This run uses the IHP SG13G2 PDK with a modified .lib file. The gates' delay, capacitance and power values were changed, so the results differ from those of the original IHP SG13G2. The other PDK files (.lef, .gds, wire RC) are unchanged.

==> config.mk <==
export PLATFORM = ihp-sg13g2
export DESIGN_NAME = enc10_rr_flat
export DESIGN_NICKNAME = d
export VERILOG_FILES = /design/src/rtl/enc10_rr_if.sv /design/src/rtl/enc10_rr.sv /design/src/flat_wrapper.sv
export SDC_FILE = /design/constraint.sdc
export NUM_CORES = 1
export LEC_CHECK = 0
export BUFFER_PORTS_ARGS = -buffer_cell sg13g2_buf_2
export CORE_MARGIN = 17
export CORE_UTILIZATION = 51
export CTS_CLUSTER_SIZE = 6
export DETAILED_ROUTE_END_ITERATION = 8
export GPL_ROUTABILITY_DRIVEN = 0
export LIB_FILES = /design/modified/sg13g2_stdcell_typ_1p20V_25C.lib
export PLACE_DENSITY = 0.79
export SKIP_CTS_REPAIR_TIMING = 1
export SYNTH_ARGS = -nofsm -noshare
export SYNTH_HDL_FRONTEND = slang
export SYNTH_SLANG_ARGS = --single-unit
==> constraint.sdc <==
create_clock -name i_clk -period 3.87 [get_ports i_clk]
set_input_delay 0.387 -clock i_clk [delete_from_list [all_inputs] [get_ports i_clk]]
set_output_delay 0.387 -clock i_clk [all_outputs]
set_load 0.01 [all_outputs]
==> src/rtl/enc10_rr_if.sv <==
// Request/grant bus for the 10-line request encoder: request lines and ack in,
// presented channel code, valid and any-pending out.
interface enc10_rr_if;
  logic [9:0] a;
  logic       ack;
  logic [3:0] q;
  logic       vld;
  logic       any;

  modport master (output a, ack, input q, vld, any);
  modport slave  (input a, ack, output q, vld, any);
endinterface

==> src/rtl/enc10_rr.sv <==
// Registered 10-line request encoder: captures request events into a pending set
// and presents one channel code at a time with a valid/ack handshake.
module enc10_rr #(
  parameter bit EDGE = 1'b1,
  parameter bit MODE = 1'b0
) (
  input  logic         i_clk,
  input  logic         i_rst_n,
  enc10_rr_if.slave    bus
);

  logic [9:0] r_s;
  logic [9:0] r_p;
  logic [3:0] r_c;
  logic       r_vld;
  logic [3:0] r_r;

  logic [9:0] w_evt;
  logic [9:0] w_clr;
  logic [9:0] w_mask;
  logic [3:0] w_base;
  logic [4:0] w_idx;
  logic [3:0] w_win;
  logic       w_found;
  logic       w_serve;

  assign w_serve = bus.ack & r_vld;
  assign w_evt   = EDGE ? (bus.a & ~r_s) : bus.a;

  genvar gi;
  generate
    for (gi = 0; gi < 10; gi++) begin : g_clr
      assign w_clr[gi] = w_serve & (r_c == 4'(gi));
    end
  endgenerate

  // The channel being served this cycle is excluded so a fresh grant can follow at once.
  assign w_mask = r_p & ~w_clr;
  assign w_base = MODE ? r_r : 4'd0;

  always_comb begin
    w_found = 1'b0;
    w_win   = 4'd0;
    w_idx   = 5'd0;
    for (int k = 0; k < 10; k++) begin
      w_idx = {1'b0, w_base} + 5'(k);
      if (w_idx >= 5'd10) begin
        w_idx = w_idx - 5'd10;
      end
      if (!w_found && w_mask[w_idx[3:0]]) begin
        w_found = 1'b1;
        w_win   = w_idx[3:0];
      end
    end
  end

  always_ff @(posedge i_clk or negedge i_rst_n) begin
    if (!i_rst_n) begin
      r_s   <= '0;
      r_p   <= '0;
      r_c   <= '0;
      r_vld <= 1'b0;
      r_r   <= '0;
    end else begin
      r_s <= bus.a;
      // A new event on the served channel outranks its clear.
      r_p <= w_evt | (r_p & ~w_clr);
      if (!r_vld || bus.ack) begin
        if (w_found) begin
          r_c   <= w_win;
          r_vld <= 1'b1;
        end else begin
          r_vld <= 1'b0;
        end
      end
      if (w_serve) begin
        r_r <= (r_c == 4'd9) ? 4'd0 : r_c + 4'd1;
      end
    end
  end

  assign bus.q   = r_c;
  assign bus.vld = r_vld;
  assign bus.any = |r_p;

endmodule

==> src/flat_wrapper.sv <==
// flat-port wrapper written by rule: the top's interface ports become plain ports
module enc10_rr_flat 
#(
  parameter bit EDGE = 1'b1,
  parameter bit MODE = 1'b0
)
  (i_clk, i_rst_n, bus_a, bus_ack, bus_q, bus_vld, bus_any);
  enc10_rr_if bus_i ();
  input  logic i_clk;
  input  logic i_rst_n;
  input wire logic [$bits(bus_i.a)-1:0] bus_a;
  input wire logic [$bits(bus_i.ack)-1:0] bus_ack;
  output wire logic [$bits(bus_i.q)-1:0] bus_q;
  output wire logic [$bits(bus_i.vld)-1:0] bus_vld;
  output wire logic [$bits(bus_i.any)-1:0] bus_any;
  assign bus_i.a = bus_a;
  assign bus_i.ack = bus_ack;
  assign bus_q = bus_i.q;
  assign bus_vld = bus_i.vld;
  assign bus_any = bus_i.any;
  enc10_rr #(.EDGE(EDGE), .MODE(MODE)) u_core (.i_clk(i_clk), .i_rst_n(i_rst_n), .bus(bus_i));
endmodule
==> ihp-sg13g2_excerpts/config.mk <==
# Some lines of ihp-sg13g2/config.mk
# The design's config.mk overrides what is set with ?=.
export DONT_USE_CELLS += \
sg13g2_lgcp_1 \
sg13g2_sighold \
sg13g2_slgcp_1 \
sg13g2_dfrbp_2
export IO_PLACER_V ?= Metal2
export IO_PLACER_H ?= Metal3
export CORE_MARGIN ?= 17.5
export PLACE_DENSITY ?= 0.65
export MIN_ROUTING_LAYER    ?= Metal2
export MAX_ROUTING_LAYER    ?= Metal5
==> ihp-sg13g2_excerpts/tech.lef <==
# Some lines of ihp-sg13g2/lef/sg13g2_tech.lef
LAYER Metal1
  TYPE ROUTING ;
  DIRECTION HORIZONTAL ;
  PITCH 0.42 ;
  WIDTH 0.16 ;
END Metal1
LAYER Metal2
  TYPE ROUTING ;
  DIRECTION VERTICAL ;
  PITCH 0.48 ;
  WIDTH 0.20 ;
END Metal2
LAYER Metal3
  TYPE ROUTING ;
  DIRECTION HORIZONTAL ;
  PITCH 0.42 ;
  WIDTH 0.20 ;
END Metal3
LAYER Metal4
  TYPE ROUTING ;
  DIRECTION VERTICAL ;
  PITCH 0.48 ;
  WIDTH 0.20 ;
END Metal4
LAYER Metal5
  TYPE ROUTING ;
  DIRECTION HORIZONTAL ;
  PITCH 0.42 ;
  WIDTH 0.20 ;
END Metal5
# Some lines of ihp-sg13g2/lef/sg13g2_stdcell.lef
SITE CoreSite
  CLASS CORE ;
  SIZE 0.48 BY 3.78 ;
END CoreSite
==> ihp-sg13g2_excerpts/setRC.tcl <==
# Some lines of ihp-sg13g2/setRC.tcl
# Resistance in kohm and capacitance in pF, per um of wire. Final timing uses extracted values instead.
set_layer_rc -layer Metal2 -resistance 2.53519E-03 -capacitance 1.69121E-04
set_layer_rc -layer Metal3 -resistance 1.54329E-03 -capacitance 1.82832E-04
set_layer_rc -layer Metal4 -resistance 6.31424E-04 -capacitance 1.66454E-04
set_layer_rc -layer Metal5 -resistance 6.84051E-04 -capacitance 8.57431E-05
set_wire_rc -signal -resistance 2.07259E-03 -capacitance 1.73072E-04
set_wire_rc -clock -resistance 2.48603E-03 -capacitance 1.44812E-04
==> ihp-sg13g2_excerpts/modified/cells.lib <==
/* modified .lib: these are not the original PDK's values */
/* An excerpt, not the whole library; the values are the modified ones that the flow read. It holds,
   for a selection of cell families, the type with the most total area after synthesis of the first
   run. It also covers part of the worst setup path after layout of the first run. Some of that
   path's arcs have their delay table, with only the index points near the path's slews and loads.
   Where several tables fit an arc's edges, the slowest sets its delay; tables that set no delay on
   this path are left out. The other tables are samples, cut to their first index points. Other
   cells, attributes and tables are omitted. */
/* /design/modified/sg13g2_stdcell_typ_1p20V_25C.lib (modified) */
library (sg13g2_stdcell_typ_1p20V_25C) {
  delay_model : table_lookup;
  capacitive_load_unit (1,pf);
  leakage_power_unit : "1pW";
  time_unit : "1ns";
  voltage_unit : "1V";
  input_threshold_pct_fall : 50;
  input_threshold_pct_rise : 50;
  nom_voltage : 1.2;
  output_threshold_pct_fall : 50;
  output_threshold_pct_rise : 50;
  slew_lower_threshold_pct_fall : 20;
  slew_lower_threshold_pct_rise : 20;
  slew_upper_threshold_pct_fall : 80;
  slew_upper_threshold_pct_rise : 80;
  power_lut_template (POWER_7x7ds1) {
    variable_1 : input_transition_time;
    variable_2 : total_output_net_capacitance;
  }
  lu_table_template (TIMING_DELAY_7x7ds1) {
    variable_1 : input_net_transition;
    variable_2 : total_output_net_capacitance;
  }
  power_lut_template (passive_POWER_7x1ds1) {
    variable_1 : input_transition_time;
  }
  cell (sg13g2_a21oi_1) {
    area : 9.072;
    cell_leakage_power : 93.8711;
    pin (Y) {
      direction : "output";
      function : "!((A1*A2)+B1)";
      timing () {
        related_pin : "A1";
        timing_sense : negative_unate;
        timing_type : combinational;
        cell_rise (TIMING_DELAY_7x7ds1) {
          index_1 ("0.0186, 0.0966, 0.174");
          index_2 ("0.001, 0.0234");
          values ( \
            "0.055354, 0.21087", \
            "0.0857244, 0.249171", \
            "0.102349, 0.281373" \
          );
        }
      }
    }
    pin (A1) {
      direction : "input";
      capacitance : 0.00301392;
    }
    pin (A2) {
      direction : "input";
      capacitance : 0.00304949;
    }
    pin (B1) {
      direction : "input";
      capacitance : 0.00287829;
    }
  }
  cell (sg13g2_and2_1) {
    area : 9.072;
    cell_leakage_power : 89.4465;
    pin (X) {
      direction : "output";
      function : "(A*B)";
    }
    pin (A) {
      direction : "input";
      capacitance : 0.0020849;
    }
    pin (B) {
      direction : "input";
      capacitance : 0.00207962;
    }
  }
  cell (sg13g2_and3_1) {
    area : 12.7008;
    pin (X) {
      direction : "output";
      function : "(A*B*C)";
      timing () {
        related_pin : "B";
        timing_sense : positive_unate;
        timing_type : combinational;
        cell_rise (TIMING_DELAY_7x7ds1) {
          index_1 ("0.0186, 0.0966, 0.174, 0.3294");
          index_2 ("0.001, 0.0234");
          values ( \
            "0.0901854, 0.158861", \
            "0.118101, 0.187432", \
            "0.138826, 0.209672", \
            "0.16974, 0.243418" \
          );
        }
      }
    }
    pin (A) {
      direction : "input";
      capacitance : 0.00207929;
    }
    pin (B) {
      direction : "input";
      capacitance : 0.00206182;
    }
    pin (C) {
      direction : "input";
      capacitance : 0.00206843;
    }
  }
  cell (sg13g2_buf_1) {
    area : 7.2576;
    pin (X) {
      direction : "output";
      function : "A";
      timing () {
        related_pin : "A";
        timing_sense : positive_unate;
        timing_type : combinational;
        cell_rise (TIMING_DELAY_7x7ds1) {
          index_1 ("0.0186, 0.0966");
          index_2 ("0.001, 0.0234, 0.039");
          values ( \
            "0.054671, 0.126847, 0.17478", \
            "0.0912717, 0.164151, 0.212163" \
          );
        }
      }
    }
    pin (A) {
      direction : "input";
      capacitance : 0.00205968;
    }
  }
  cell (sg13g2_buf_16) {
    area : 45.36;
    cell_leakage_power : 803.526;
    pin (X) {
      direction : "output";
      function : "A";
    }
    pin (A) {
      direction : "input";
      capacitance : 0.0155154;
    }
  }
  cell (sg13g2_dfrbpq_1) {
    area : 48.9888;
    cell_leakage_power : 275.679;
    pin (Q) {
      direction : "output";
      function : "IQ";
      timing () {
        related_pin : "CLK";
        timing_sense : non_unate;
        timing_type : rising_edge;
        cell_rise (TIMING_DELAY_7x7ds1) {
          index_1 ("0.0186, 0.0966, 0.174");
          index_2 ("0.001, 0.0234");
          values ( \
            "0.159438, 0.225987", \
            "0.197761, 0.264896", \
            "0.223943, 0.290955" \
          );
        }
      }
    }
    pin (CLK) {
      direction : "input";
      capacitance : 0.00288047;
      internal_power () {
        rise_power (passive_POWER_7x1ds1) {
          index_1 ("0.0186, 0.0966, 0.174");
          values ( \
            "0.0117096, 0.0113001, 0.0113281" \
          );
        }
      }
    }
    pin (D) {
      direction : "input";
      capacitance : 0.0014764;
    }
    pin (RESET_B) {
      direction : "input";
      capacitance : 0.00529013;
    }
    ff (IQ,IQN) {
      clear : "RESET_B'";
      clocked_on : "CLK";
      next_state : "D";
    }
  }
  cell (sg13g2_inv_1) {
    area : 5.4432;
    cell_leakage_power : 45.3623;
    pin (Y) {
      direction : "output";
      function : "!(A)";
      timing () {
        related_pin : "A";
        timing_sense : negative_unate;
        timing_type : combinational;
        cell_fall (TIMING_DELAY_7x7ds1) {
          index_1 ("0.0966, 0.174, 0.3294");
          index_2 ("0.001, 0.0234, 0.039");
          values ( \
            "0.0579389, 0.172061, 0.227004", \
            "0.0735939, 0.221767, 0.286411", \
            "0.0933934, 0.296146, 0.379539" \
          );
        }
      }
      internal_power () {
        related_pin : "A";
        rise_power (POWER_7x7ds1) {
          index_1 ("0.0186, 0.0966, 0.174");
          index_2 ("0.001, 0.0234");
          values ( \
            "0.00112359, 0.00144487", \
            "0.00112326, 0.00126603", \
            "0.00125904, 0.00122481" \
          );
        }
      }
    }
    pin (A) {
      direction : "input";
      capacitance : 0.00326889;
    }
  }
  cell (sg13g2_mux2_1) {
    area : 18.144;
    cell_leakage_power : 155.194;
    pin (X) {
      direction : "output";
      function : "(!S*A0)+(S*A1)";
      timing () {
        related_pin : "S";
        timing_sense : negative_unate;
        timing_type : combinational;
        when : "(A0 * !A1)";
        cell_fall (TIMING_DELAY_7x7ds1) {
          index_1 ("0.174, 0.3294");
          index_2 ("0.001, 0.0234");
          values ( \
            "0.284101, 0.380955", \
            "0.32896, 0.425952" \
          );
        }
      }
    }
    pin (A0) {
      direction : "input";
      capacitance : 0.00297519;
    }
    pin (A1) {
      direction : "input";
      capacitance : 0.00308653;
    }
    pin (S) {
      direction : "input";
      capacitance : 0.00540383;
    }
  }
  cell (sg13g2_nand2b_1) {
    area : 9.072;
    cell_leakage_power : 55.3057;
    pin (Y) {
      direction : "output";
      function : "!(!A_N*B)";
    }
    pin (A_N) {
      direction : "input";
      capacitance : 0.00224218;
    }
    pin (B) {
      direction : "input";
      capacitance : 0.00302537;
    }
  }
  cell (sg13g2_nand4_1) {
    area : 10.8864;
    pin (Y) {
      direction : "output";
      function : "!(A*B*C*D)";
      timing () {
        related_pin : "A";
        timing_sense : negative_unate;
        timing_type : combinational;
        cell_fall (TIMING_DELAY_7x7ds1) {
          index_1 ("0.0186, 0.0966, 0.174");
          index_2 ("0.001, 0.0234");
          values ( \
            "0.0599993, 0.248021", \
            "0.087448, 0.282976", \
            "0.106788, 0.317882" \
          );
        }
      }
    }
    pin (A) {
      direction : "input";
      capacitance : 0.00287103;
    }
    pin (B) {
      direction : "input";
      capacitance : 0.00301034;
    }
    pin (C) {
      direction : "input";
      capacitance : 0.00302907;
    }
    pin (D) {
      direction : "input";
      capacitance : 0.00299934;
    }
  }
  cell (sg13g2_nor4_1) {
    area : 10.8864;
    cell_leakage_power : 65.8428;
    pin (Y) {
      direction : "output";
      function : "!(A+B+C+D)";
      timing () {
        related_pin : "A";
        timing_sense : negative_unate;
        timing_type : combinational;
        cell_rise (TIMING_DELAY_7x7ds1) {
          index_1 ("0.0186, 0.0966");
          index_2 ("0.001, 0.0234");
          values ( \
            "0.171488, 0.566251", \
            "0.208918, 0.604836" \
          );
        }
      }
    }
    pin (A) {
      direction : "input";
      capacitance : 0.00328543;
    }
    pin (B) {
      direction : "input";
      capacitance : 0.0033033;
    }
    pin (C) {
      direction : "input";
      capacitance : 0.00326956;
    }
    pin (D) {
      direction : "input";
      capacitance : 0.00311585;
    }
  }
  cell (sg13g2_o21ai_1) {
    area : 9.072;
    cell_leakage_power : 98.7792;
    pin (Y) {
      direction : "output";
      function : "!((A1+A2)*B1)";
      timing () {
        related_pin : "A2";
        timing_sense : negative_unate;
        timing_type : combinational;
        cell_rise (TIMING_DELAY_7x7ds1) {
          index_1 ("0.0966, 0.174, 0.3294");
          index_2 ("0.001, 0.0234");
          values ( \
            "0.112509, 0.32255", \
            "0.138934, 0.367098", \
            "0.177057, 0.44991" \
          );
        }
      }
      internal_power () {
        related_pin : "B1";
        rise_power (POWER_7x7ds1) {
          index_1 ("0.0186, 0.0966, 0.174");
          index_2 ("0.001, 0.0234");
          values ( \
            "0.00165709, 0.00215961", \
            "0.00150703, 0.00192866", \
            "0.00165211, 0.00178712" \
          );
        }
      }
    }
    pin (A1) {
      direction : "input";
      capacitance : 0.00333783;
    }
    pin (A2) {
      direction : "input";
      capacitance : 0.00330719;
    }
    pin (B1) {
      direction : "input";
      capacitance : 0.00317753;
    }
  }
  cell (sg13g2_or4_1) {
    area : 14.5152;
    cell_leakage_power : 49.6436;
    pin (X) {
      direction : "output";
      function : "(A+B+C+D)";
      timing () {
        related_pin : "A";
        timing_sense : positive_unate;
        timing_type : combinational;
        cell_rise (TIMING_DELAY_7x7ds1) {
          index_1 ("0.0186, 0.0966");
          index_2 ("0.001, 0.0234, 0.039");
          values ( \
            "0.062146, 0.126216, 0.166866", \
            "0.10178, 0.165709, 0.206373" \
          );
        }
      }
    }
    pin (A) {
      direction : "input";
      capacitance : 0.002769;
    }
    pin (B) {
      direction : "input";
      capacitance : 0.00267195;
    }
    pin (C) {
      direction : "input";
      capacitance : 0.0026369;
    }
    pin (D) {
      direction : "input";
      capacitance : 0.00254905;
    }
  }
}
The following results are with the modified .lib, not the original.
# ---- After elaboration in Yosys (flattened, before gate mapping)
# Index checks and enable logic that the tools add are counted.
dict set report word_totals {
  regBits 25
  input_bits 13
  word_cells 72
}
dict set report op_classes {
  eq_ne 9
  n_mux 20
  n_bitwise 16
  reduce_logical 23
}
# op n
set op_table {}
lappend op_table {{$and A10 B10 Y10} 2}
lappend op_table {{$not A10 Y10} 2}
lappend op_table {{$eq A4 B3 Y1 const B} 4}
lappend op_table {{$mux W1} 12}
lappend op_table {{$mux W3} 4}
lappend op_table {{$and A1 B1 Y1} 11}
lappend op_table {{$logic_not A1 Y1} 10}
lappend op_table {{$or A10 B10 Y10} 1}
lappend op_table {{$reduce_or A10 Y1} 1}
lappend op_table {{$logic_and A1 B1 Y1} 9}
lappend op_table {{$eq A4 B2 Y1 const B} 2}
lappend op_table {{$eq A4 B4 Y1 const B} 2}
lappend op_table {{$mux W4} 2}
lappend op_table {{$eq A4 B1 Y1 const B} 1}
lappend op_table {{$logic_not A4 Y1} 1}
lappend op_table {{$mux W2} 2}
lappend op_table {{$reduce_and A2 Y1} 1}
lappend op_table {{$logic_or A1 B1 Y1} 1}

# ---- Logic depth before layout (Yosys ltp)
# Gate-level depths: netlist of the first run.
dict set report depth {
  depth_word 33
  depth_mapped 7
}

# ---- Worst setup path before layout of the first run
# OpenSTA, ideal clock, no wires.
dict set report synth_path {
  path_kind {flip-flop to flip-flop}
  startpoint {reg u_core.r_c[0], in the netlist u_core.bus.q[0]}
  endpoint {reg u_core.r_c[1], in the netlist u_core.bus.q[1]}
  setup_ns 0.130
  arrival_time_ns 1.495
  t_required_ns 3.740
  setup_slack_ns 2.245
  stages_incl_launch_ff 8
  path_buffers 1
  period_less_slack_ns 1.625
  path_cell_list {dfrbpq_1 -> buf_16 -> mux2_1 -> or4_1 -> o21ai_1 -> nand4_1 -> o21ai_1 -> mux2_1}
}
dict set report synth_between {
  elab_chain_cells 33
  elab_cells_between_ends 59
}
# element line
set synth_rtl {}
lappend synth_rtl {{start: declaration} enc10_rr.sv:14} ;# logic [3:0] r_c;
lappend synth_rtl {{start signal: assignment} enc10_rr.sv:70} ;# r_c <= w_win;
lappend synth_rtl {{$logic_not A4 Y1} enc10_rr.sv:33} ;# assign w_clr[gi] = w_serve & (r_c == 4'(gi));
lappend synth_rtl {{$and A1 B1 Y1} enc10_rr.sv:33}
lappend synth_rtl {{$not A10 Y10 *} enc10_rr.sv:38} ;# assign w_mask = r_p & ~w_clr;
lappend synth_rtl {{$and A10 B10 Y10 *} enc10_rr.sv:38}
lappend synth_rtl {{$mux W1} enc10_rr.sv:50} ;# if (!w_found && w_mask[w_idx[3:0]]) begin
lappend synth_rtl {{$logic_not A1 Y1} enc10_rr.sv:50}
lappend synth_rtl {{$logic_and A1 B1 Y1} enc10_rr.sv:50}
lappend synth_rtl {{$mux W1} enc10_rr.sv:50}
lappend synth_rtl {{(+17 left out)} -}
lappend synth_rtl {{$mux W1} enc10_rr.sv:50}
lappend synth_rtl {{$logic_not A1 Y1} enc10_rr.sv:50}
lappend synth_rtl {{$logic_and A1 B1 Y1} enc10_rr.sv:50}
lappend synth_rtl {{$mux W1} enc10_rr.sv:50}
lappend synth_rtl {{$logic_not A1 Y1} enc10_rr.sv:50}
lappend synth_rtl {{$logic_and A1 B1 Y1} enc10_rr.sv:50}
lappend synth_rtl {{$mux W1} enc10_rr.sv:50}
lappend synth_rtl {{$reduce_and A2 Y1 (no source line)} -}
# Mark *: on every way between the ends. The rest lies on a longest branch, timed or not.
# A chain may end at the register's enable or synchronous reset.

# ---- Final worst setup path of the first run
# Same ends and word-level chain as after synthesis.

# ---- The excerpt's cells in the synthesized netlist of the first run
# lib_cell n area_um2
set synth_cell_usage {}
lappend synth_cell_usage {dfrbpq_1 25 1224.7}
lappend synth_cell_usage {o21ai_1 25 226.8}
lappend synth_cell_usage {inv_1 15 81.6}
lappend synth_cell_usage {nand2b_1 9 81.6}
lappend synth_cell_usage {mux2_1 4 72.6}
lappend synth_cell_usage {nor4_1 5 54.4}
lappend synth_cell_usage {buf_16 1 45.4}
lappend synth_cell_usage {a21oi_1 4 36.3}
lappend synth_cell_usage {or4_1 2 29.0}
lappend synth_cell_usage {and2_1 2 18.1}
lappend synth_cell_usage {and3_1 1 12.7}
lappend synth_cell_usage {nand4_1 1 10.9}
lappend synth_cell_usage {{other types (13)} 24 246.7}
lappend synth_cell_usage {{all cells} 118 2140.9}

# ---- Cell delays on the worst setup path of the routed design of the first run
# Loads are pin plus wire capacitance. Wire resistance can move a delay away from a plain table lookup.
dict set report layout_launch {
  path_kind {flip-flop to flip-flop}
  launch_clk_at_ns 0.2369
}
# lib_cell pins edge_in_out input_wire_delay_ns input_transition_ns load_cap_pF cell_delay_ns out_arrival_ns
set layout_arcs {}
lappend layout_arcs {dfrbpq_1 CLK->Q rise->rise 0.0000 0.0917 0.0214 0.2564 0.4933}
lappend layout_arcs {buf_1 A->X rise->rise 0.0001 0.0961 0.0354 0.2007 0.6941}
lappend layout_arcs {inv_1 A->Y rise->fall 0.0005 0.1650 0.0264 0.2277 0.9223}
lappend layout_arcs {o21ai_1 A1->Y fall->rise 0.0005 0.1640 0.0070 0.2010 1.1238}
lappend layout_arcs {and3_1 B->X rise->rise 0.0001 0.1630 0.0078 0.1573 1.2812}
lappend layout_arcs {nand4_1 A->Y rise->fall 0.0001 0.0472 0.0165 0.2018 1.4830}
lappend layout_arcs {o21ai_1 A2->Y fall->rise 0.0001 0.2246 0.0137 0.2888 1.7719}
lappend layout_arcs {mux2_1 S->X rise->fall 0.0002 0.2409 0.0020 0.3076 2.0797}
dict set report layout_capture {
  arrival_time_ns 2.0797
  t_required_ns 3.9998
  setup_slack_ns 1.9200
}

The following results are with the modified .lib, not the original.
==> results of run 1 <==
[cell usage in the layout, fill, tap and decap left out]
cell,instances
o21ai_1,25
dfrbpq_1,25
buf_2,23
inv_1,18
nand2b_1,9
nand2_1,5
nor4_1,5
buf_1,5
mux2_1,4
a21oi_1,4
or2_1,3
nand3b_1,2
nor3_1,2
a22oi_1,2
or3_1,2
or4_1,2
and2_1,2
a221oi_1,2
nand2_2,1
and3_1,1
nor2b_1,1
nor2_1,1
a21o_1,1
nand3_1,1
nand4_1,1
or3_2,1
[metal layers]
metal / track usage (%) / share of wire [%]
Metal5: 0 / 0
Metal4: 0.2045 / 3.4
Metal3: 8.510 / 43
Metal2: 14.67 / 53
[worst max-delay path, cell delays in order, from the launching register on]
cell and delay, ns:
dfrbpq_1 0.26, buf_1 0.20, inv_1 0.23, o21ai_1 0.20
and3_1 0.16, nand4_1 0.20, o21ai_1 0.29, mux2_1 0.31
[sequential cells by signal, indices dropped and copies added (netlist names)]
name and count:
u_core.bus.vld 1, u_core.r_p 10, u_core.bus.q 4, u_core.r_s 10
[layout make-up]
class	count	area (um2)	area share (%)
flip-flops and latches	25	1225	51.96
multi-input cells	77	789.3	33.49
repair buffers	23	199.6	8.468
inverters	15	81.65	3.464
clock buffers	5	45.36	1.925
clock inverters	3	16.33	0.6928
[worst paths after layout]
path,start,to,slack (ns)
max in group asynchronous,i_rst_n,u_core.r_s[7]$_DFF_PN0_,3.17
min in group asynchronous,i_rst_n,u_core.r_p[8]$_DFF_PN0_,0.35
worst min-delay path,bus_a[0],u_core.r_s[0]$_DFF_PN0_,0.25
worst min register to register,u_core.r_s[8]$_DFF_PN0_,u_core.r_p[8]$_DFF_PN0_,0.29
worst max-delay path,u_core.bus.q[0]$_DFFE_PN0P_,u_core.bus.q[1]$_DFFE_PN0P_,1.92
worst max register to register,u_core.bus.q[0]$_DFFE_PN0P_,u_core.bus.q[1]$_DFFE_PN0P_,1.92
[power by group through the flow]
stage	Clock (W)	Sequential [W]	Combinational [W]
finish	0.0000868	0.000401	0.0000726
global route	0.0000973	0.000403	0.0000828
CTS	0.0000888	0.000401	0.0000728
detailed placement	0	0.000409	0.0000717
global placement	0	0.000407	0.0000702
floorplan	0	0.000406	0.0000573
[metrics by stage]
step	std cells	hold WS, ns
finish	148	0.2464
global route	148	0.2176
CTS	148	0.2411
detailed placement	140	0.2724
global placement	140	0.2681
floorplan	118	0.2654
[kinds of logic after synthesis]
group           synth area share [%]
buf+inv                        5.932
flops                          57.21
simple gates                   18.22
compound gates                 15.25
mux                            3.390
==> out/metrics.csv, run 1 <==
metric;value;unit
synth_cells;118;
grt_pass1_wl;5853;um
clkPwrFrac;15.5;%
wl_per_cell;23.88;um
clk_pin_slew_worst_paths;0.09;ns
p_sw_share;20.78;%
pre_cts_slack;1.939;ns
n_fill_cell;224;
wl;3534;um
final.setup.tns;0;ns
path_class;flop to flop;
synth.ff_latch_count;25;
leakage;66.08;nW
grt_usage;5.651;%
period_share;50.39;%
post-route-cell-area;2357;um2
die_y;98.79;um
fin_nets;160;
drive_above_1_share;16.89;%
crit_fanout;8;
power_frac_comb;13.0;%
synth_nets;131;
syn_area;2141;um2
route.detailed.drc;0;
tapCellCount;0;
pin_count;19;
routed-wl-metal3;1526;um
clk_latency;0.24;ns
status;complete, no violations;
avgSynthCellArea;18.14;um2
drv_fanout;0;
whs_path_depth;1;
worstPathArrival;2.08;ns
initial_utilization;55.04;%
hold_viol;0;
numCtsBuffers;5;
wl_metal4;119;um
htreeDepth;2;
ys_types;25;
grt_overflow;0;
synth_ff_type;dfrbpq_1;
finalSetupViolCount;0;
worst_pin_slew;0.3283;ns
maxCapViolations;0;
synthTopCellsByCount;dfrbpq_1, o21ai_1, inv_1;
core;3890;um2
ant_nets;0;
p_int;0.0004438;W
clk_path_buf_depth;2;
vdd_drop_max;2168;uV
first_pass_iters;4;
clockRootBuffer;buf_2;
start_kind;flop;
cts_tree;built;
drv_slew;0;
n_antenna_cell;0;
via_count;943;
crit_required;4.00;ns
rows;16;
pwr-share-seq;71.5;%
synth_area_leader_cell;dfrbpq_1;
yosysSeqAreaShare;57.21;%
rsz0062_at_grt;false;
synth_top_area_share;57.21;%
pwr_density_cell;237.7;nW/um2
clock.fmax;0.5128;GHz
reg2reg_depth;7;
dieArea;9759;um2
total_power;0.0005603;W
dpl_cell_area;2295;um2
via_per_inst;6.372;
wl_metal2;1888;um
fin_worst_skew;0.009095;ns
switching_power;0.0001165;W
drtIter0Drc;58;
slew_headroom;86.91;%
portBuffers;18;
min_path_type;input pin to flop;
final_util;60.59;%
cts.sinks;25;
worst_setup_path_end_kind;flop;
dp_hpwl;2672;um
setup_slack;1.920;ns
ys_warn_count;1;
grt_pass1_vias;1004;
grt_max_degree;9;
min_period;1.950;ns
areaGrowthSynthToFinish;10.08;%
synth.area.top_cells;dfrbpq_1, o21ai_1, inv_1;
die_x;98.79;um
antenna_found_initial;0;
(Power assumes the default switching activity.)
==> inputs of run 2 (changes only) <==
--- a/config.mk
+++ b/config.mk
@@ -7,12 +7,12 @@
 export LEC_CHECK = 0
 export BUFFER_PORTS_ARGS = -buffer_cell sg13g2_buf_2
 export CORE_MARGIN = 17
-export CORE_UTILIZATION = 51
+export CORE_UTILIZATION = 50
 export CTS_CLUSTER_SIZE = 6
 export DETAILED_ROUTE_END_ITERATION = 8
 export GPL_ROUTABILITY_DRIVEN = 0
 export LIB_FILES = /design/modified/sg13g2_stdcell_typ_1p20V_25C.lib
-export PLACE_DENSITY = 0.79
+export PLACE_DENSITY = 0.8
 export SKIP_CTS_REPAIR_TIMING = 1
 export SYNTH_ARGS = -nofsm -noshare
 export SYNTH_HDL_FRONTEND = slang
==> constraint.sdc (replaced) <==
create_clock -name i_clk -period 1.7 [get_ports i_clk]
set_input_delay 0.17 -clock i_clk [delete_from_list [all_inputs] [get_ports i_clk]]
set_output_delay 0.17 -clock i_clk [all_outputs]
set_load 0.01 [all_outputs]
The following results are with the modified .lib, not the original.
==> run 2 against run 1 <==
  * Total power increased by 130%
  * Non-clock buffer count is 6 higher
  * Via count up 7.3%
  * Combinational power rose to 2.5 times the previous value
  * Clock skew shrank 0.0034 ns
  * Sequential power grew 130%
  * Sequential cell count unchanged
  * Register-to-register slack got worse by 1.8 ns
  * Largest power group unchanged
  * Critical path type unchanged
  * Utilization rose by 1.6 points
  * Wire length rose by 5.5%
  * Largest cell class unchanged
  * Global-route usage decreased by 0.15 points
  * Maximum frequency up 20%
==> out/metrics.csv, run 2 (synthesized netlist as in run 1, its figures left out) <==
metric;value;unit
status;complete, no violations;
dpl_cell_area;2326;um2
clockRootBuffer;buf_2;
via_per_inst;6.571;
path_class;flop to flop;
portBuffers;18;
register_area;1227;um2
reg2reg_to;u_core.bus.q[1]$_DFFE_PN0P_;
wl_metal2;1805;um
holdCritStartpoint;bus_a[9];
grt_pass1_wl;5889;um
pin_count;19;
slew_headroom;90.29;%
rr_startpoint;u_core.bus.q[1]$_DFFE_PN0P_;
whs_path_depth;1;
pwr-share-seq;71.4;%
rows;16;
cp_slowest_cell;mux2_1;
final.setup.tns;0;ns
drv_fanout;0;
cts.sinks;25;
grt_max_degree;9;
p_int;0.001021;W
period_share;95.50;%
pwr_density_cell;528.0;nW/um2
routed-wl-metal3;1595;um
min_period;1.624;ns
first_pass_iters;4;
fin_worst_skew;0.005677;ns
holdWs;0.03889;ns
htreeDepth;2;
grt_overflow;0;
finalSetupViolCount;0;
antenna_found_initial;0;
drive_above_1_share;21.43;%
grt_pass1_vias;1003;
numCtsBuffers;5;
crit_chain;nand3b_1 > or2_1 > o21ai_1 > a21oi_1 > o21ai_1 > mux2_1;
rsz0062_at_grt;true;
reg2reg_depth;6;
worst_pin_slew;0.2434;ns
setup_slack;0.07649;ns
initial_utilization;54.63;%
holdPathEnd;u_core.r_s[9]$_DFF_PN0_;
route.detailed.drc;0;
switching_power;0.0002658;W
tapCellCount;0;
clock.fmax;0.6160;GHz
n_fill_cell;205;
wl_per_cell;24.22;um
cp_num_buf_inv;0;
drtIter0Drc;170;
crit_required;1.81;ns
fin_nets;166;
max_stage_delay;0.29;ns
n_antenna_cell;0;
min_path_type;input pin to flop;
clk_latency;0.22;ns
dieArea;9887;um2
pre_cts_slack;0.05287;ns
worst_setup_path_end_kind;flop;
cp_top_family;compound AO/OA/AOI/OAI gates;
post-route-cell-area;2437;um2
grt_usage;5.504;%
vdd_drop_max;3216;uV
p_sw_share;20.66;%
multi_input_area;818.3;um2
total_power;0.001287;W
worstPathArrival;1.73;ns
crit_fanout;6;
die_y;99.44;um
power_frac_comb;14.1;%
core;3919;um2
clk_path_buf_depth;2;
drv_slew;0;
cpMostUsedCell;o21ai_1;
hold_viol;0;
areaGrowthSynthToFinish;13.81;%
ant_nets;0;
wl;3730;um
cts_tree;built;
clk_pin_slew_worst_paths;0.08;ns
via_count;1012;
mostFrequentLayoutCells;o21ai_1, buf_2, dfrbpq_1;
maxCapViolations;0;
start_kind;flop;
clkPwrFrac;14.4;%
r2r_slack;0.08;ns
leakage;66.56;nW
die_x;99.44;um
wl_metal4;327;um
dp_hpwl;2946;um
-- run 2: final cells by class --
cell class | instances | area share (%)
Sequential cell | 25 | 50.33
Inverter | 15 | 3.425
Clock buffer | 5 | 1.862
Multi-Input combinational cell | 77 | 33.58
Clock inverter | 3 | 0.6701
Timing Repair Buffer | 29 | 10.13
-- run 2: worst max-delay path by stage --
stage	slack, ns	startpoint	end	depth (start not counted)
finish	0.08	u_core.bus.q[1]$_DFFE_PN0P_	u_core.bus.q[1]$_DFFE_PN0P_	6
global route	-0.04	u_core.bus.q[1]$_DFFE_PN0P_	u_core.bus.q[1]$_DFFE_PN0P_	6
CTS	0.03	u_core.bus.q[0]$_DFFE_PN0P_	u_core.bus.q[1]$_DFFE_PN0P_	7
detailed placement	0.05	u_core.bus.q[0]$_DFFE_PN0P_	u_core.bus.q[1]$_DFFE_PN0P_	7
global placement	0.11	u_core.bus.q[3]$_DFFE_PN0P_	u_core.bus.q[0]$_DFFE_PN0P_	6
floorplan	0.08	u_core.bus.q[0]$_DFFE_PN0P_	u_core.bus.q[1]$_DFFE_PN0P_	7
-- run 2: metrics by stage --
stage / instances / utilization [%]
after CTS: 152 / 60.93
after floorplan: 118 / -
after detailed placement: 144 / 59.35
after global placement: 144 / 59.35
after global routing: 154 / 62.18
final: 154 / 62.18
-- run 2: power by group through the flow --
| stage | registers [W] | clock network, W | logic, W |
|---|---|---|---|
| after CTS | 0.000915 | 0.000193 | 0.000174 |
| after global routing | 0.000922 | 0.000215 | 0.000201 |
| after global placement | 0.000928 | 0 | 0.000165 |
| final | 0.000919 | 0.000186 | 0.000182 |
| after floorplan | 0.000924 | 0 | 0.000130 |
| after detailed placement | 0.000932 | 0 | 0.000173 |
-- run 2: layer usage --
metal / GRT usage, % / vias to the layer above / part of all wire (%)
Metal2: 13.95 / 429 / 48
Metal4: 0.4534 / 2 / 8.8
Metal1: - / 503 / -
Metal3: 8.365 / 78 / 43
Metal5: 0 / - / 0.054
==> inputs of run 3 (changes only) <==
--- a/config.mk
+++ b/config.mk
@@ -11,6 +11,7 @@
 export CTS_CLUSTER_SIZE = 6
 export DETAILED_ROUTE_END_ITERATION = 8
 export GPL_ROUTABILITY_DRIVEN = 0
+export GPL_TIMING_DRIVEN = 0
 export LIB_FILES = /design/modified/sg13g2_stdcell_typ_1p20V_25C.lib
 export PLACE_DENSITY = 0.8
 export SKIP_CTS_REPAIR_TIMING = 1
==> constraint.sdc (replaced) <==
create_clock -name i_clk -period 1.7 [get_ports i_clk]
set_input_delay 0.34 -clock i_clk [delete_from_list [all_inputs] [get_ports i_clk]]
set_output_delay 0.34 -clock i_clk [all_outputs]
set_load 0.01 [all_outputs]
The following results are with the modified .lib, not the original.
==> run 3 against run 2 <==
  * The run now ends with negative setup slack unresolved
  * Critical path depth unchanged
  * Sequential share of layout area down 2.8 points
  * Final cell count up 9.7%
  * Largest cell class unchanged
  * Maximum frequency down 8.9%
  * Critical endpoint unchanged
  * Wire length up 5.7%
  * Via count up 5.8%
  * Register-to-register slack worse by 0.16 ns
==> out/metrics.csv, run 3 (synthesized netlist as in run 1, its figures left out) <==
metric;value;unit
crit_fanout;6;
areaGrowthSynthToFinish;21.27;%
grt_max_degree;9;
clockRootBuffer;buf_2;
route.detailed.drc;0;
wl;3944;um
final_common_cell;o21ai_1;
pwr-share-seq;68.0;%
power_frac_comb;18.1;%
worst_pin_slew;0.2603;ns
grt_pass1_vias;979;
setup_slack;-0.08132;ns
maxCapViolations;0;
n_fill_cell;186;
grt_overflow;0;
drtIter0Drc;195;
final.setup.tns;-0.08132;ns
start_kind;flop;
switching_power;0.0002859;W
antenna_found_initial;0;
status;finished, violations left;
clkPwrFrac;13.9;%
leakage;63.22;nW
drv_slew;0;
drv_fanout;0;
p_int;0.001063;W
portBuffers;18;
crit_required;1.81;ns
grt_usage;5.482;%
initial_utilization;54.63;%
path_class;flop to flop;
reg2reg_depth;6;
p_sw_share;21.19;%
dp_hpwl;2678;um
period_share;104.8;%
vdd_drop_max;3059;uV
pwr_density_cell;519.6;nW/um2
rsz0062_at_grt;true;
register_area;1234;um2
die_y;99.44;um
min_path_type;input pin to flop;
core;3919;um2
rows;16;
fin_worst_skew;0.005140;ns
drive_above_1_share;23.67;%
clk_pin_slew_worst_paths;0.08;ns
cts.sinks;25;
slew_headroom;89.62;%
tapCellCount;0;
cts_tree;built;
multi_input_area;838.3;um2
first_pass_iters;4;
worstPathArrival;1.89;ns
numCtsBuffers;5;
clock.fmax;0.5614;GHz
ant_nets;0;
violations;negative setup slack;
hold_viol;0;
via_count;1071;
fin_nets;181;
clk_latency;0.22;ns
dieArea;9887;um2
mostFrequentLayoutCells;o21ai_1, buf_1, buf_2;
n_antenna_cell;0;
total_power;0.001349;W
clk_path_buf_depth;2;
die_x;99.44;um
worst_setup_path_end_kind;flop;
grt_pass1_wl;5788;um
htreeDepth;2;
wl_per_cell;23.34;um
min_period;1.781;ns
finalSetupViolCount;1;
whs_path_depth;1;
pin_count;19;
via_per_inst;6.337;
run 3: path summary, 6_finish.rpt:
path	endpoint	from	slack, ns
worst max-delay path	u_core.bus.q[1]$_DFFE_PN0P_	u_core.bus.q[1]$_DFFE_PN0P_	-0.08
worst min-delay path	u_core.r_s[4]$_DFF_PN0_	bus_a[4]	0.21
worst max register to register	u_core.bus.q[1]$_DFFE_PN0P_	u_core.bus.q[1]$_DFFE_PN0P_	-0.08
worst min register to register	u_core.r_p[5]$_DFF_PN0_	u_core.r_s[5]$_DFF_PN0_	0.29
max in group asynchronous	u_core.r_s[3]$_DFF_PN0_	i_rst_n	0.96
min in group asynchronous	u_core.r_p[6]$_DFF_PN0_	i_rst_n	0.60
run 3: metrics by stage:
step                      utilization, %  worst slack (ns)  std cells  instance area [um2]  hold WS (ns)
after floorplan                        -           0.07512        118                 2141        0.2654
after global placement             58.80           -0.1318        136                 2304        0.2680
after detailed placement           60.09           -0.3250        143                 2355        0.2729
after CTS                          61.67           -0.3711        151                 2417        0.1970
after global routing               66.25           -0.1615        169                 2596        0.1597
final                              66.25          -0.08132        169                 2596        0.2072
run 3: layout make-up:
cell class | instances | area share, %
Sequential cell | 25 | 47.52
Multi-Input combinational cell | 77 | 32.29
Timing Repair Buffer | 44 | 14.47
Inverter | 15 | 3.354
Clock buffer | 5 | 1.747
Clock inverter | 3 | 0.6289
run 3: critical path, cell delays in order, from the launching register on:
cell	delay, ns
dfrbpq_2	0.23
nand3b_1	0.23
o21ai_1	0.24
and3_1	0.16
nand4_1	0.20
o21ai_1	0.28
mux2_1	0.32
run 3: per-layer routing:
layer | wire [um] | vias to the layer above | track usage, %
Metal1 | - | 537 | -
Metal2 | 2063 | 485 | 13.90
Metal3 | 1648 | 49 | 8.669
Metal4 | 233 | 0 | 0
Metal5 | 0 | - | 0
run 3: power groups by stage:
stage,clock [W],sequential (W),combinational [W]
6_report,0.000188,0.000917,0.000244
3_5_place_dp,0,0.000929,0.000197
3_3_place_gp,0,0.000926,0.000186
2_1_floorplan,0,0.000924,0.000130
4_1_cts,0.000195,0.000912,0.000198
5_1_grt,0.000219,0.000919,0.000266
